===== src/rtl/mc_control_p.sv =====
// mc_control_p: multicycle RV32I control unit.
//   Sequences fetch, decode and execute, and waits on memory with an optional
//   timeout. Misaligned load/store can optionally trap. Illegal opcodes and
//   memory timeouts also trap, and the trap is sticky until reset.
// Ports:
//   clk, rst_n           clock, synchronous active-low reset
//   opcode/funct3/funct7 fields of the instruction register
//   br_en                comparator result
//   addr_lo              effective address bits [1:0] from the ALU
//   mem_resp             memory completion pulse
//   load_en              {pc,ir,regfile,mar,mdr,data_out} load strobes
//   *mux*_sel            datapath select lines
//   cmpop, aluop         comparator / ALU operation
//   mem_read/mem_write   memory requests, held until mem_resp
//   mem_byte_enable      write byte lanes
//   trap, trap_cause     sticky error flag and its cause
//   instret              retired-instruction counter
module mc_control_p #(
  parameter int unsigned TIMEOUT       = 64,
  parameter int unsigned CNT_W         = 32,
  parameter int unsigned MISALIGN_TRAP = 1
) (
  input  logic             clk,
  input  logic             rst_n,
  input  logic [6:0]       opcode,
  input  logic [2:0]       funct3,
  input  logic [6:0]       funct7,
  input  logic             br_en,
  input  logic [1:0]       addr_lo,
  input  logic             mem_resp,
  output logic [5:0]       load_en,
  output logic             pcmux_sel,
  output logic             alumux1_sel,
  output logic [1:0]       alumux2_sel,
  output logic [1:0]       alumux3_sel,
  output logic [2:0]       regfilemux_sel,
  output logic             marmux_sel,
  output logic             cmpmux_sel,
  output logic [2:0]       cmpop,
  output logic [2:0]       aluop,
  output logic             mem_read,
  output logic             mem_write,
  output logic [3:0]       mem_byte_enable,
  output logic             trap,
  output logic [1:0]       trap_cause,
  output logic [CNT_W-1:0] instret
);

  typedef enum logic [4:0] {
    FETCH1, FETCH2, FETCH3, DECODE, IMM, REG, LUI, AUIPC, BR, JAL, JALR,
    CALC_ADDR, LD1, LD2, ST1, ST2, TRAP
  } state_t;

  localparam logic [6:0] OP_LUI   = 7'b0110111;
  localparam logic [6:0] OP_AUIPC = 7'b0010111;
  localparam logic [6:0] OP_JAL   = 7'b1101111;
  localparam logic [6:0] OP_JALR  = 7'b1100111;
  localparam logic [6:0] OP_BR    = 7'b1100011;
  localparam logic [6:0] OP_LOAD  = 7'b0000011;
  localparam logic [6:0] OP_STORE = 7'b0100011;
  localparam logic [6:0] OP_IMM   = 7'b0010011;
  localparam logic [6:0] OP_REG   = 7'b0110011;

  localparam logic [2:0] ALU_ADD  = 3'b000;
  localparam logic [2:0] ALU_SRA  = 3'b010;
  localparam logic [2:0] ALU_SUB  = 3'b011;
  localparam logic [2:0] CMP_BLT  = 3'b100;
  localparam logic [2:0] CMP_BLTU = 3'b110;
  localparam logic [2:0] F3_ADD   = 3'b000;
  localparam logic [2:0] F3_SLT   = 3'b010;
  localparam logic [2:0] F3_SLTU  = 3'b011;
  localparam logic [2:0] F3_SR    = 3'b101;
  localparam logic [6:0] F7_ALT   = 7'b0100000;

  localparam int unsigned LD_PC   = 5;
  localparam int unsigned LD_IR   = 4;
  localparam int unsigned LD_RF   = 3;
  localparam int unsigned LD_MAR  = 2;
  localparam int unsigned LD_MDR  = 1;
  localparam int unsigned LD_DOUT = 0;

  localparam logic [1:0] CAUSE_ILLEGAL  = 2'd0;
  localparam logic [1:0] CAUSE_MISALIGN = 2'd1;
  localparam logic [1:0] CAUSE_TIMEOUT  = 2'd2;

  // Counter only needs to reach TIMEOUT-1.
  localparam int unsigned WAIT_W   = (TIMEOUT > 1) ? $clog2(TIMEOUT) : 1;
  localparam int unsigned WAIT_MAX = (TIMEOUT > 0) ? TIMEOUT - 1 : 0;

  state_t              state, next_state;
  logic [1:0]          next_cause;
  logic [WAIT_W-1:0]   wait_cnt;
  logic [1:0]          addr_lo_q;
  logic [2:0]          funct3_q;
  logic                timeout_hit;
  logic                misaligned;
  logic                in_wait, next_in_wait;
  logic [3:0]          st_be;

  assign timeout_hit  = (TIMEOUT != 0) && (wait_cnt == WAIT_W'(WAIT_MAX));
  assign misaligned   = ((funct3[1:0] == 2'b10) && (addr_lo != 2'b00)) ||
                        ((funct3[1:0] == 2'b01) && addr_lo[0]);
  assign in_wait      = (state == FETCH2) || (state == LD1) || (state == ST1);
  assign next_in_wait = (next_state == FETCH2) || (next_state == LD1) ||
                        (next_state == ST1);

  // Store lanes come from the values latched in CALC_ADDR, since the ALU
  // result no longer holds the address once the access is in flight.
  always_comb begin
    st_be = '1;
    case (funct3_q)
      3'b000:  st_be = 4'b0001 << addr_lo_q;
      3'b001:  st_be = 4'b0011 << addr_lo_q;
      default: st_be = '1;
    endcase
  end

  always_comb begin
    next_state      = state;
    next_cause      = CAUSE_ILLEGAL;
    load_en         = '0;
    pcmux_sel       = 1'b0;
    alumux1_sel     = 1'b0;
    alumux2_sel     = '0;
    alumux3_sel     = '0;
    regfilemux_sel  = '0;
    marmux_sel      = 1'b0;
    cmpmux_sel      = 1'b0;
    cmpop           = funct3;
    aluop           = funct3;
    mem_read        = 1'b0;
    mem_write       = 1'b0;
    mem_byte_enable = '1;

    if (!rst_n) begin
      next_state = FETCH1;
    end else begin
      case (state)
        FETCH1: begin
          load_en[LD_MAR] = 1'b1;
          next_state      = FETCH2;
        end
        FETCH2: begin
          mem_read        = 1'b1;
          load_en[LD_MDR] = 1'b1;
          if (mem_resp) begin
            next_state = FETCH3;
          end else if (timeout_hit) begin
            next_state = TRAP;
            next_cause = CAUSE_TIMEOUT;
          end
        end
        FETCH3: begin
          load_en[LD_IR] = 1'b1;
          next_state     = DECODE;
        end
        DECODE: begin
          case (opcode)
            OP_LUI:   next_state = LUI;
            OP_AUIPC: next_state = AUIPC;
            OP_JAL:   next_state = JAL;
            OP_JALR:  next_state = JALR;
            OP_BR:    next_state = BR;
            OP_IMM:   next_state = IMM;
            OP_REG:   next_state = REG;
            OP_LOAD,
            OP_STORE: next_state = CALC_ADDR;
            default: begin
              next_state = TRAP;
              next_cause = CAUSE_ILLEGAL;
            end
          endcase
        end
        IMM: begin
          load_en[LD_RF] = 1'b1;
          load_en[LD_PC] = 1'b1;
          next_state     = FETCH1;
          case (funct3)
            F3_SLT: begin
              cmpop = CMP_BLT;  cmpmux_sel = 1'b1; regfilemux_sel = 3'd1;
            end
            F3_SLTU: begin
              cmpop = CMP_BLTU; cmpmux_sel = 1'b1; regfilemux_sel = 3'd1;
            end
            F3_SR:   if (funct7 == F7_ALT) aluop = ALU_SRA;
            default: ;
          endcase
        end
        REG: begin
          alumux3_sel    = 2'd1;
          load_en[LD_RF] = 1'b1;
          load_en[LD_PC] = 1'b1;
          next_state     = FETCH1;
          case (funct3)
            F3_SLT: begin
              cmpop = CMP_BLT;  regfilemux_sel = 3'd1;
            end
            F3_SLTU: begin
              cmpop = CMP_BLTU; regfilemux_sel = 3'd1;
            end
            F3_ADD:  if (funct7 == F7_ALT) aluop = ALU_SUB;
            F3_SR:   if (funct7 == F7_ALT) aluop = ALU_SRA;
            default: ;
          endcase
        end
        LUI: begin
          regfilemux_sel = 3'd2;
          load_en[LD_RF] = 1'b1;
          load_en[LD_PC] = 1'b1;
          next_state     = FETCH1;
        end
        AUIPC: begin
          alumux1_sel    = 1'b1;
          alumux2_sel    = 2'd1;
          aluop          = ALU_ADD;
          load_en[LD_RF] = 1'b1;
          load_en[LD_PC] = 1'b1;
          next_state     = FETCH1;
        end
        BR: begin
          pcmux_sel      = br_en;
          alumux1_sel    = 1'b1;
          alumux2_sel    = 2'd2;
          aluop          = ALU_ADD;
          load_en[LD_PC] = 1'b1;
          next_state     = FETCH1;
        end
        JAL, JALR: begin
          alumux1_sel    = (state == JAL);
          alumux3_sel    = (state == JAL) ? 2'd2 : 2'd0;
          aluop          = ALU_ADD;
          regfilemux_sel = 3'd4;
          pcmux_sel      = 1'b1;
          load_en[LD_RF] = 1'b1;
          load_en[LD_PC] = 1'b1;
          next_state     = FETCH1;
        end
        CALC_ADDR: begin
          aluop      = ALU_ADD;
          marmux_sel = 1'b1;
          if (opcode == OP_STORE) alumux2_sel = 2'd3;
          if ((MISALIGN_TRAP != 0) && misaligned) begin
            next_state = TRAP;
            next_cause = CAUSE_MISALIGN;
          end else begin
            load_en[LD_MAR] = 1'b1;
            if (opcode == OP_STORE) begin
              load_en[LD_DOUT] = 1'b1;
              next_state       = ST1;
            end else begin
              next_state = LD1;
            end
          end
        end
        LD1: begin
          mem_read        = 1'b1;
          load_en[LD_MDR] = 1'b1;
          if (mem_resp) begin
            next_state = LD2;
          end else if (timeout_hit) begin
            next_state = TRAP;
            next_cause = CAUSE_TIMEOUT;
          end
        end
        LD2: begin
          regfilemux_sel = 3'd3;
          load_en[LD_RF] = 1'b1;
          load_en[LD_PC] = 1'b1;
          next_state     = FETCH1;
        end
        ST1: begin
          mem_write       = 1'b1;
          mem_byte_enable = st_be;
          if (mem_resp) begin
            next_state = ST2;
          end else if (timeout_hit) begin
            next_state = TRAP;
            next_cause = CAUSE_TIMEOUT;
          end
        end
        ST2: begin
          mem_byte_enable = st_be;
          load_en[LD_PC]  = 1'b1;
          next_state      = FETCH1;
        end
        TRAP:    next_state = TRAP;
        default: next_state = FETCH1;
      endcase
    end
  end

  always_ff @(posedge clk) begin
    if (!rst_n) begin
      state      <= FETCH1;
      instret    <= '0;
      trap       <= 1'b0;
      trap_cause <= '0;
      wait_cnt   <= '0;
      addr_lo_q  <= '0;
      funct3_q   <= '0;
    end else begin
      state <= next_state;
      if (load_en[LD_PC]) instret <= instret + CNT_W'(1);
      // Cause is captured only on the transition into TRAP.
      if ((next_state == TRAP) && (state != TRAP)) begin
        trap       <= 1'b1;
        trap_cause <= next_cause;
      end
      if (state == CALC_ADDR) begin
        addr_lo_q <= addr_lo;
        funct3_q  <= funct3;
      end
      if (next_in_wait && (next_state != state)) begin
        wait_cnt <= '0;
      end else if (in_wait && !mem_resp) begin
        wait_cnt <= wait_cnt + WAIT_W'(1);
      end
    end
  end

endmodule


===== config.mk =====
export PLATFORM = ihp-sg13g2
export DESIGN_NAME = mc_control_p
export DESIGN_NICKNAME = d
export VERILOG_FILES = /design/src/rtl/mc_control_p.sv
export SDC_FILE = /design/constraint.sdc
export NUM_CORES = 1
export LEC_CHECK = 0
export BUFFER_PORTS_ARGS = -buffer_cell sg13g2_buf_2
export CAP_MARGIN = 40
export CORE_MARGIN = 22
export CORE_UTILIZATION = 30
export DETAILED_ROUTE_END_ITERATION = 7
export HOLD_SLACK_MARGIN = 0.08
export PLACE_DENSITY = 0.46
export SLEW_MARGIN = 20
export SYNTH_ARGS = -nofsm -noshare
export SYNTH_HDL_FRONTEND = slang
export SYNTH_SLANG_ARGS = --single-unit

===== constraint.sdc =====
create_clock -name clk -period 3.44 [get_ports clk]
set_clock_uncertainty 0.2 [all_clocks]
set_input_delay 0.688 -clock clk [delete_from_list [all_inputs] [get_ports clk]]
set_output_delay 0.688 -clock clk [all_outputs]
set_load 0.005 [all_outputs]

==> results of run 1 <==
[logic make-up after synthesis]
kind of cell    Yosys count  synth area share
simple gates            234             0.347
compound gates           68             0.104
flops                    51             0.403
buf+inv                  48            0.0647
xor+xnor                 18            0.0422
mux                      13            0.0381
other cells               1           0.00117
[worst max path at each step]
stage	end	from	slack (ps)
6_report	aluop[1]	rst_n	770
5_1_grt	aluop[1]	rst_n	670
4_1_cts	aluop[1]	rst_n	770
3_5_place_dp	aluop[1]	rst_n	770
3_3_place_gp	aluop[0]	rst_n	880
2_1_floorplan	alumux2_sel[0]	rst_n	1140
[flip-flops by register name (all words and copies together), names as in the netlist]
signal / cells
instret: 32
wait_cnt: 6
state: 5
funct3_q: 3
addr_lo_q: 2
trap_cause: 2
trap: 1
[metrics by stage]
step	utilization	power, uW	setup slack [ps]
after CTS	0.370	1260	769
after global placement	0.358	896	883
after detailed placement	0.358	897	770
final	0.370	1240	774
after global routing	0.370	1290	671
after floorplan	-	867	1140
[tightest hold or removal path: cells and delay by family, from the launching register on]
kind               cells  cell delay [ps]
AOI/OAI and AO/OA      1               60
DFF                    1              180
and+or+nand+nor        1               40
[cell usage in the layout (no fill, tap or decap), drive strengths merged]
master  Yosys  layout
a21o        1       1
a21oi      32      32
a221oi      3       3
a22oi       4       4
and2       24      24
and3        3       3
and4        3       3
buf        35     120
dfrbpq     51      51
inv        13      18
mux2       13      13
nand2      31      31
nand2b     13      13
nand3      20      20
nand3b      5       5
nand4      18      18
nor2       52      52
nor2b      12      12
nor3       19      19
nor4       15      15
o21ai      28      28
or2         6       6
or3         9       9
or4         4       4
tiehi       1      51
xnor2      12      12
xor2        6       6
[final cells by class]
class	count	area, sq um
fill	1354	12600
multi-input combinational	333	3290
sequential	51	2500
timing repair buffer	111	962
tie	51	370
clock buffer	9	212
inverter	13	70.8
clock inverter	5	27.2
[metal layers]
layer   vias to the layer above  GRT usage  wire, um
Metal5                        -          0         0
Metal4                        0    0.00113       202
Metal3                       50     0.0934      6760
Metal2                     1529      0.134      7570
Metal1                     1763          -         -
[power breakdown]
part | switching, uW | internal (uW)
Combinational | 52.1 | 28.2
Sequential | 2.78 | 806
Clock | 157 | 197
Total | 212 | 1030
==> impl_metrics.tcl, run 1 <==
set metrics [dict create \
    routed_wl_mm 14.5 \
    design_area_sq_mm 0.00743 \
    diodes 0 \
    core_sq_mm 0.0201 \
    cp_num_buf_inv 4 \
    critPathSlowestCell "or4_1" \
    drc_errors 0 \
    crit_cells 8 \
    cp_max_fo 8 \
    vias 3342 \
    crit_top_cell "buf_2" \
    ioPinCount 87 \
    synth.top_cell.area_share 0.403 \
    dieArea_sq_mm 0.0352 \
    cts.hold.buffers_added 0 \
    detail_route.vias_per_cell 5.83 \
    crit_path_end_kind "primary output" \
    placed_area_sq_mm 0.00719 \
    r2r-start "state[1]$_SDFF_PN0_" \
    cp.required_ps 2550 \
    power.density_mw_per_mm2 167 \
    fin_cells 573 \
    syn_area_sq_mm 0.00620 \
    maxCapViolCount 0 \
    max_freq_ghz 0.375 \
    gr-total-overflow 0 \
    drv_fanout 0 \
    holdWs_ps 108 \
    syn2layout_area_growth_pct 19.9 \
    fin_crit_sh 0.775 \
    ant_nets 0 \
    min_to "trap_cause[0]$_SDFFE_PN0P_" \
    htree_num_levels 3 \
    path_class "primary input to primary output" \
    crit_path_start_kind "primary input" \
    layout-drive-gt1-share 0.171 \
    gp_congestion 0.528 \
    setup_tns_ps 0 \
    hp-start "trap_cause[0]$_SDFFE_PN0P_" \
    leakage_uw 0.806 \
    tap_cells 0 \
    clockBufferDepth 2 \
    dp.cells 559 \
    numCtsBuffers 9 \
    min_path_cells 2 \
    hpwl_mm 11.8 \
    synth_top_area_cell "dfrbpq_1" \
    status "completed" \
    ys_top_cells_by_area "dfrbpq_1 40%, nor2_1 6.0%, a21oi_1 4.7%, o21ai_1 4.1%, mux2_1 3.8%" \
    synth_cell_types 33 \
    antenna_found_initial 0 \
    root_buffer "buf_8" \
    cp_top_family "buffers and inverters" \
    crit_chain "buf_2, buf_1, inv_1, or4_1, nor2_1, o21ai_1, a22oi_1, buf_2" \
    initial_core_util 0.309 \
    synth.top_cells.by_count "51 x dfrbpq_1, 51 x nor2_1, 32 x a21oi_1" \
    syn_inst 433 \
    synth_seq_cells 51 \
    grt_pass1_vias 3494 \
    min_path_type "flop to flop" \
    track_usage 0.0560 \
    synth_top_flop_cell "dfrbpq_1" \
    setup_viol 0 \
    rows 37 \
    period_minus_slack_ps 2670 \
    slew_headroom 0.794 \
    clk_pin_slew_ps 30 \
    regToRegEndpoint "instret[22]$_SDFFE_PN0P_" \
    clock_sinks 51 \
    slowest_delay_ps 230 \
    die_w_um 188 \
    port_buffers 86 \
    r2r_slack_ps 1360 \
    grt_pass1_wl_mm 22.9 \
    yosysWarnings 1 \
    vdd_drop_max_mv 1.82 \
    die_h_um 188 \
    clock_latency_ps 180 \
    synth.avg_cell_area_sq_um 14.3 \
    cts_resized 0 \
    yosysSeqAreaShare 0.403 \
    rsz0062_at_grt "false" \
    nets 593 \
    worst_pin_slew_ps 517 \
    grt_max_degree 9 \
    hold_viol 0 \
    cts_setup_buffers 0 \
    first_pass_iters 4 \
    maxSlewViolCount 0 \
    drt_iter0_drc 96 \
    wl_per_cell_um 25.4 \
    cts_tree "built" \
    reg2reg_depth 8 \
    crit_arrival_ps 1780 \
]
Note: power is estimated with default switching activity, not from simulation.
==> run 2, diff against run 1 <==
Settings changed: ABC_AREA from default to 1, PLACE_DENSITY 0.46 to 0.49.
Clock period 3.44 ns to 2.2 ns, I/O delays scaled along.
==> impl_metrics.tcl, run 2 <==
set metrics [dict create \
    synth_most_common_cell "nor2_1" \
    wl_per_cell_um 22.5 \
    synth.avg_cell_area_sq_um 13.3 \
    ant_nets 0 \
    cts_tree "built" \
    synth-compound-area-share 0.0858 \
    critPathSlowestCell "dfrbpq_1" \
    synth_top_flop_cell "dfrbpq_1" \
    maxSlewViolCount 0 \
    synth.top_cells.by_count "70 x nor2_1, 59 x inv_1, 51 x dfrbpq_1" \
    clock_latency_ps 240 \
    crit_path_end_kind "primary output" \
    crit_arrival_ps 1390 \
    gp_congestion 0.568 \
    fin_cells 564 \
    slowest_delay_ps 230 \
    tap_cells 0 \
    dieArea_sq_mm 0.0317 \
    largestRegisters "instret (32), wait_cnt (6), state (5)" \
    ioPinCount 87 \
    yosys-mux-area-fraction 0 \
    path_class "flop to primary output" \
    vdd_drop_max_mv 3.53 \
    syn2layout_area_growth_pct 25.5 \
    largest_reg_flops 32 \
    drc_errors 0 \
    detail_route.vias_per_cell 5.12 \
    grt_pass1_vias 2973 \
    worst_pin_slew_ps 282 \
    fin_crit_sh 0.925 \
    fillers 1216 \
    drt_iter0_drc 72 \
    clockBufferDepth 2 \
    rows 35 \
    track_usage 0.0547 \
    min_path_type "flop to flop" \
    final_cell_mix "87 x buf_2, 68 x nor2_1, 64 x inv_1, 51 x tiehi, 50 x dfrbpq_1" \
    syn_inst 406 \
    ys_top_cells_by_area "dfrbpq_1 46%, nor2_1 9.4%, nor3_1 6.9%, nand2_1 6.7%, inv_1 6.0%" \
    port_buffers 86 \
    crit_path_start_kind "flop" \
    cp_max_fo 4 \
    htree_num_levels 3 \
    hpwl_mm 10.5 \
    initial_core_util 0.304 \
    leakage_uw 0.695 \
    synth_cell_types 27 \
    synth-xor-area-share 0.00538 \
    grt_max_degree 9 \
    cp.required_ps 1560 \
    max_freq_ghz 0.492 \
    antenna_found_initial 0 \
    root_buffer "buf_4" \
    setup_viol 0 \
    vias 2890 \
    period_minus_slack_ps 2030 \
    status "completed" \
    gr-total-overflow 0 \
    power.density_mw_per_mm2 259 \
    regMostFlops "instret" \
    diodes 0 \
    crit_chain "inv_1, nor3_2, nand2_1, nor2_2, inv_1, nor3_1, nand4_1, buf_1, a21oi_1, buf_2" \
    synth_top_area_cell "dfrbpq_1" \
    layout-drive-gt1-share 0.197 \
    final_common_cell "buf_2" \
    synth_comb_area_leader "simple AND/OR/NAND/NOR gates" \
    dp_slack_ps 224 \
    slew_headroom 0.887 \
    die_w_um 178 \
    die_h_um 178 \
    core_sq_mm 0.0177 \
    crit_top_cell "inv_1" \
    routed_wl_mm 12.7 \
    synth.top_cell.area_share 0.463 \
    worst_slack_ps 166 \
    numCtsBuffers 9 \
    setup_tns_ps 0 \
    clk_pin_slew_ps 50 \
    hold_viol 0 \
    nets 584 \
    first_pass_iters 4 \
    cts.hold.buffers_added 0 \
    grt_pass1_wl_mm 19.3 \
    dp.cells 549 \
    clock_sinks 51 \
    rsz0062_at_grt "false" \
    synthSimpleGateAreaFrac 0.370 \
    drv_fanout 0 \
    yosysWarnings 1 \
    yosysSeqAreaShare 0.463 \
    maxCapViolCount 0 \
    syn_area_sq_mm 0.00539 \
    synth_seq_cells 51 \
    post-route-util 0.382 \
]
==> run 2: area by class of cell <==
cell class / instances / area [sq um] / share of cell area
multi-input combinational: 285 / 2510 / 0.370
sequential: 51 / 2500 / 0.369
tie: 51 / 370 / 0.0547
clock inverter: 5 / 27.2 / 0.00402
timing repair buffer: 102 / 898 / 0.133
clock buffer: 9 / 131 / 0.0193
inverter: 61 / 336 / 0.0496
==> run 2: what timing repair did <==
item / CTS / global route
setup endpoints to repair: 0 / 7
gates resized for setup: 0 / 6
setup buffers: 0 / 1
==> run 2: cell families (layout without fill, tap and decap cells) <==
family                    after synthesis  after routing
other                                   1             51
AOI/OAI and AO/OA                      49             49
buffers and inverters                  69            177
DFF                                    51             51
and+or+nand+nor                       234            234
xor gates and xnor gates                2              2
==> run 2: path summary, 6_finish.rpt <==
kind | from | endpoint | slack (ps) | depth (start not counted)
worst max-delay path | state[2]$_SDFF_PN0_ | aluop[0] | 170 | 10
worst min-delay path | instret[26]$_SDFFE_PN0P_ | instret[26]$_SDFFE_PN0P_ | 100 | 2
worst max register to register | state[1]$_SDFF_PN0_ | instret[31]$_SDFFE_PN0P_ | 270 | 12
worst min register to register | instret[26]$_SDFFE_PN0P_ | instret[26]$_SDFFE_PN0P_ | 100 | 2
==> run 2: routing by layer <==
layer	wire length, um	vias up	GRT usage	share of wire
Metal1	-	1627	-	-
Metal2	6490	1247	0.130	0.51
Metal3	6060	16	0.0929	0.48
Metal4	133	0	0	0.010
Metal5	0	-	0	0
==> run 2: power by group <==
| part | switching (uW) | internal [uW] |
|---|---|---|
| Clock | 222 | 158 |
| Combinational | 68.8 | 39.0 |
| Sequential | 6.18 | 1260 |
==> run 2: metrics by stage <==
| stage | power (uW) | area, sq um | hold WS [ps] |
|---|---|---|---|
| final | 1750 | 6770 | 98.9 |
| after floorplan | 1340 | 5760 | 82.3 |
| after CTS | 1770 | 6740 | 103 |
| after detailed placement | 1390 | 6580 | 89.1 |
| after global routing | 1820 | 6770 | 124 |
| after global placement | 1390 | 6580 | 87.8 |
==> run 2: critical path: cells and delay by family, from the launching register on <==
family | cells | cell delay [ps]
simple gates | 5 | 540
buf+inv | 4 | 320
flops | 1 | 230
compound gates | 1 | 80
==> run 3, diff against run 2 <==
Settings changed: CORE_UTILIZATION 30 to 40, PLACE_DENSITY 0.49 to 0.63.
==> impl_metrics.tcl, run 3 (synthesized netlist as in run 2, its figures left out) <==
set metrics [dict create \
    internal_power_uw 1450 \
    leakage_uw 0.413 \
    period_minus_slack_ps 2050 \
    critPathSlowestCell "dfrbpq_1" \
    fin_crit_sh 0.934 \
    first_pass_iters 4 \
    hold_viol 0 \
    clock_sinks 51 \
    grt_pass1_vias 3050 \
    grt_max_degree 9 \
    cp_num_buf_inv 4 \
    wl_per_cell_um 21.3 \
    final_common_cell "buf_2" \
    ioPinCount 87 \
    crit_chain "inv_1, nor3_2, nand2_1, nor2_2, inv_2, nor3_2, nand4_1, inv_1, a21oi_1, a21oi_1, buf_2" \
    vdd_drop_max_mv 2.74 \
    numCtsBuffers 9 \
    initial_core_util 0.411 \
    min_path_type "flop to flop" \
    design_area_sq_mm 0.00676 \
    gr-total-overflow 0 \
    p_sw_frac 0.160 \
    drt_iter0_drc 113 \
    clk_pin_slew_ps 50 \
    maxCapViolCount 0 \
    detail_route.vias_per_cell 5.16 \
    pwr-share-clk 0.209 \
    regMostFlops "instret" \
    antenna_found_initial 0 \
    slowest_delay_ps 230 \
    grt_pass1_wl_mm 18.9 \
    diodes 0 \
    tap_cells 0 \
    crit_start "state[2]$_SDFF_PN0_" \
    crit_path_end_kind "primary output" \
    slew_headroom 0.858 \
    hpwl_mm 10.0 \
    r2r-start "state[3]$_SDFF_PN0_" \
    cp_top_family "simple AND/OR/NAND/NOR gates" \
    root_buffer "buf_4" \
    path_class "flop to primary output" \
    gp_congestion 0.563 \
    syn2layout_area_growth_pct 25.3 \
    drv_fanout 0 \
    maxSlewViolCount 0 \
    ant_nets 0 \
    status "completed" \
    drc_errors 0 \
    nets 582 \
    die_h_um 160 \
    layout-drive-gt1-share 0.198 \
    largestRegisters "instret (32), wait_cnt (6), state (5)" \
    cp_max_fo 5 \
    vias 2898 \
    fillers 821 \
    cp.required_ps 1560 \
    post-route-util 0.515 \
    placed_area_sq_mm 0.00657 \
    clockBufferDepth 2 \
    setup_viol 0 \
    power.density_mw_per_mm2 256 \
    clock_latency_ps 240 \
    core_sq_mm 0.0131 \
    cts_tree "built" \
    die_w_um 160 \
    worst_pin_slew_ps 357 \
    track_usage 0.0644 \
    final_cell_mix "86 x buf_2, 68 x nor2_1, 63 x inv_1, 51 x dfrbpq_1, 51 x tiehi" \
    max_freq_ghz 0.487 \
    cts.hold.buffers_added 0 \
    htree_num_levels 3 \
    port_buffers 86 \
    p_comb_frac 0.061 \
    p_seq_frac 0.730 \
    dieArea_sq_mm 0.0256 \
    crit_path_start_kind "flop" \
    hp-start "instret[26]$_SDFFE_PN0P_" \
    crit_arrival_ps 1410 \
    holdWs_ps 108 \
    rows 30 \
    routed_wl_mm 12.0 \
    switching_power_uw 276 \
    setup_tns_ps 0 \
    largest_reg_flops 32 \
]
==> run 3: what timing repair did <==
item                                    4_1_cts  5_1_grt
setup buffers                                 0        1
pin swaps                                     0        1
gates resized for setup                       1        5
endpoints found under the setup margin        1        6
==> run 3: through the flow <==
step                instances  power (uW)  setup WS, ps
floorplan                 456        1340           398
global placement          547        1390           236
detailed placement        547        1390           145
CTS                       561        1750          7.11
global route              562        1800         -5.90
finish                    562        1730           145
==> run 3: final timing paths <==
path	to	slack, ps	cells after the start
worst min-delay path	instret[26]$_SDFFE_PN0P_	110	2
worst min register to register	instret[26]$_SDFFE_PN0P_	110	2
worst max-delay path	aluop[1]	150	11
worst max register to register	instret[31]$_SDFFE_PN0P_	230	12
==> run 3: final cells by class <==
type | instances | area (sq um) | area share
Timing Repair Buffer | 100 | 882 | 0.130
Tie cell | 51 | 370 | 0.0548
Sequential cell | 51 | 2500 | 0.370
Clock buffer | 9 | 131 | 0.0193
Clock inverter | 5 | 27.2 | 0.00403
Multi-Input combinational cell | 285 | 2510 | 0.372
Inverter | 61 | 337 | 0.0499
==> run 3: power groups by stage <==
stage | clock [uW] | combinational, uW | sequential, uW
floorplan | 0 | 61.8 | 1280
global placement | 0 | 105 | 1280
detailed placement | 0 | 105 | 1280
CTS | 380 | 105 | 1260
global route | 417 | 119 | 1260
finish | 361 | 106 | 1260
==> run 3: worst reg2reg max path, stage by stage, from the launching register on <==
cell	delay, ps
dfrbpq_1	250
inv_2	60
nor2_2	130
nand2_1	150
nand2_1	70
nand2_1	70
nand2_2	80
nand4_1	250
nor3_2	210
nand3_1	180
nor2_1	90
nand2_1	50
nor2b_1	70
==> run 3: layer usage <==
layer,up-vias,wire [um],global-route usage
Metal1,1615,-,-
Metal4,0,145,0
Metal5,-,0,0
Metal2,1258,6160,0.152
Metal3,25,5690,0.110
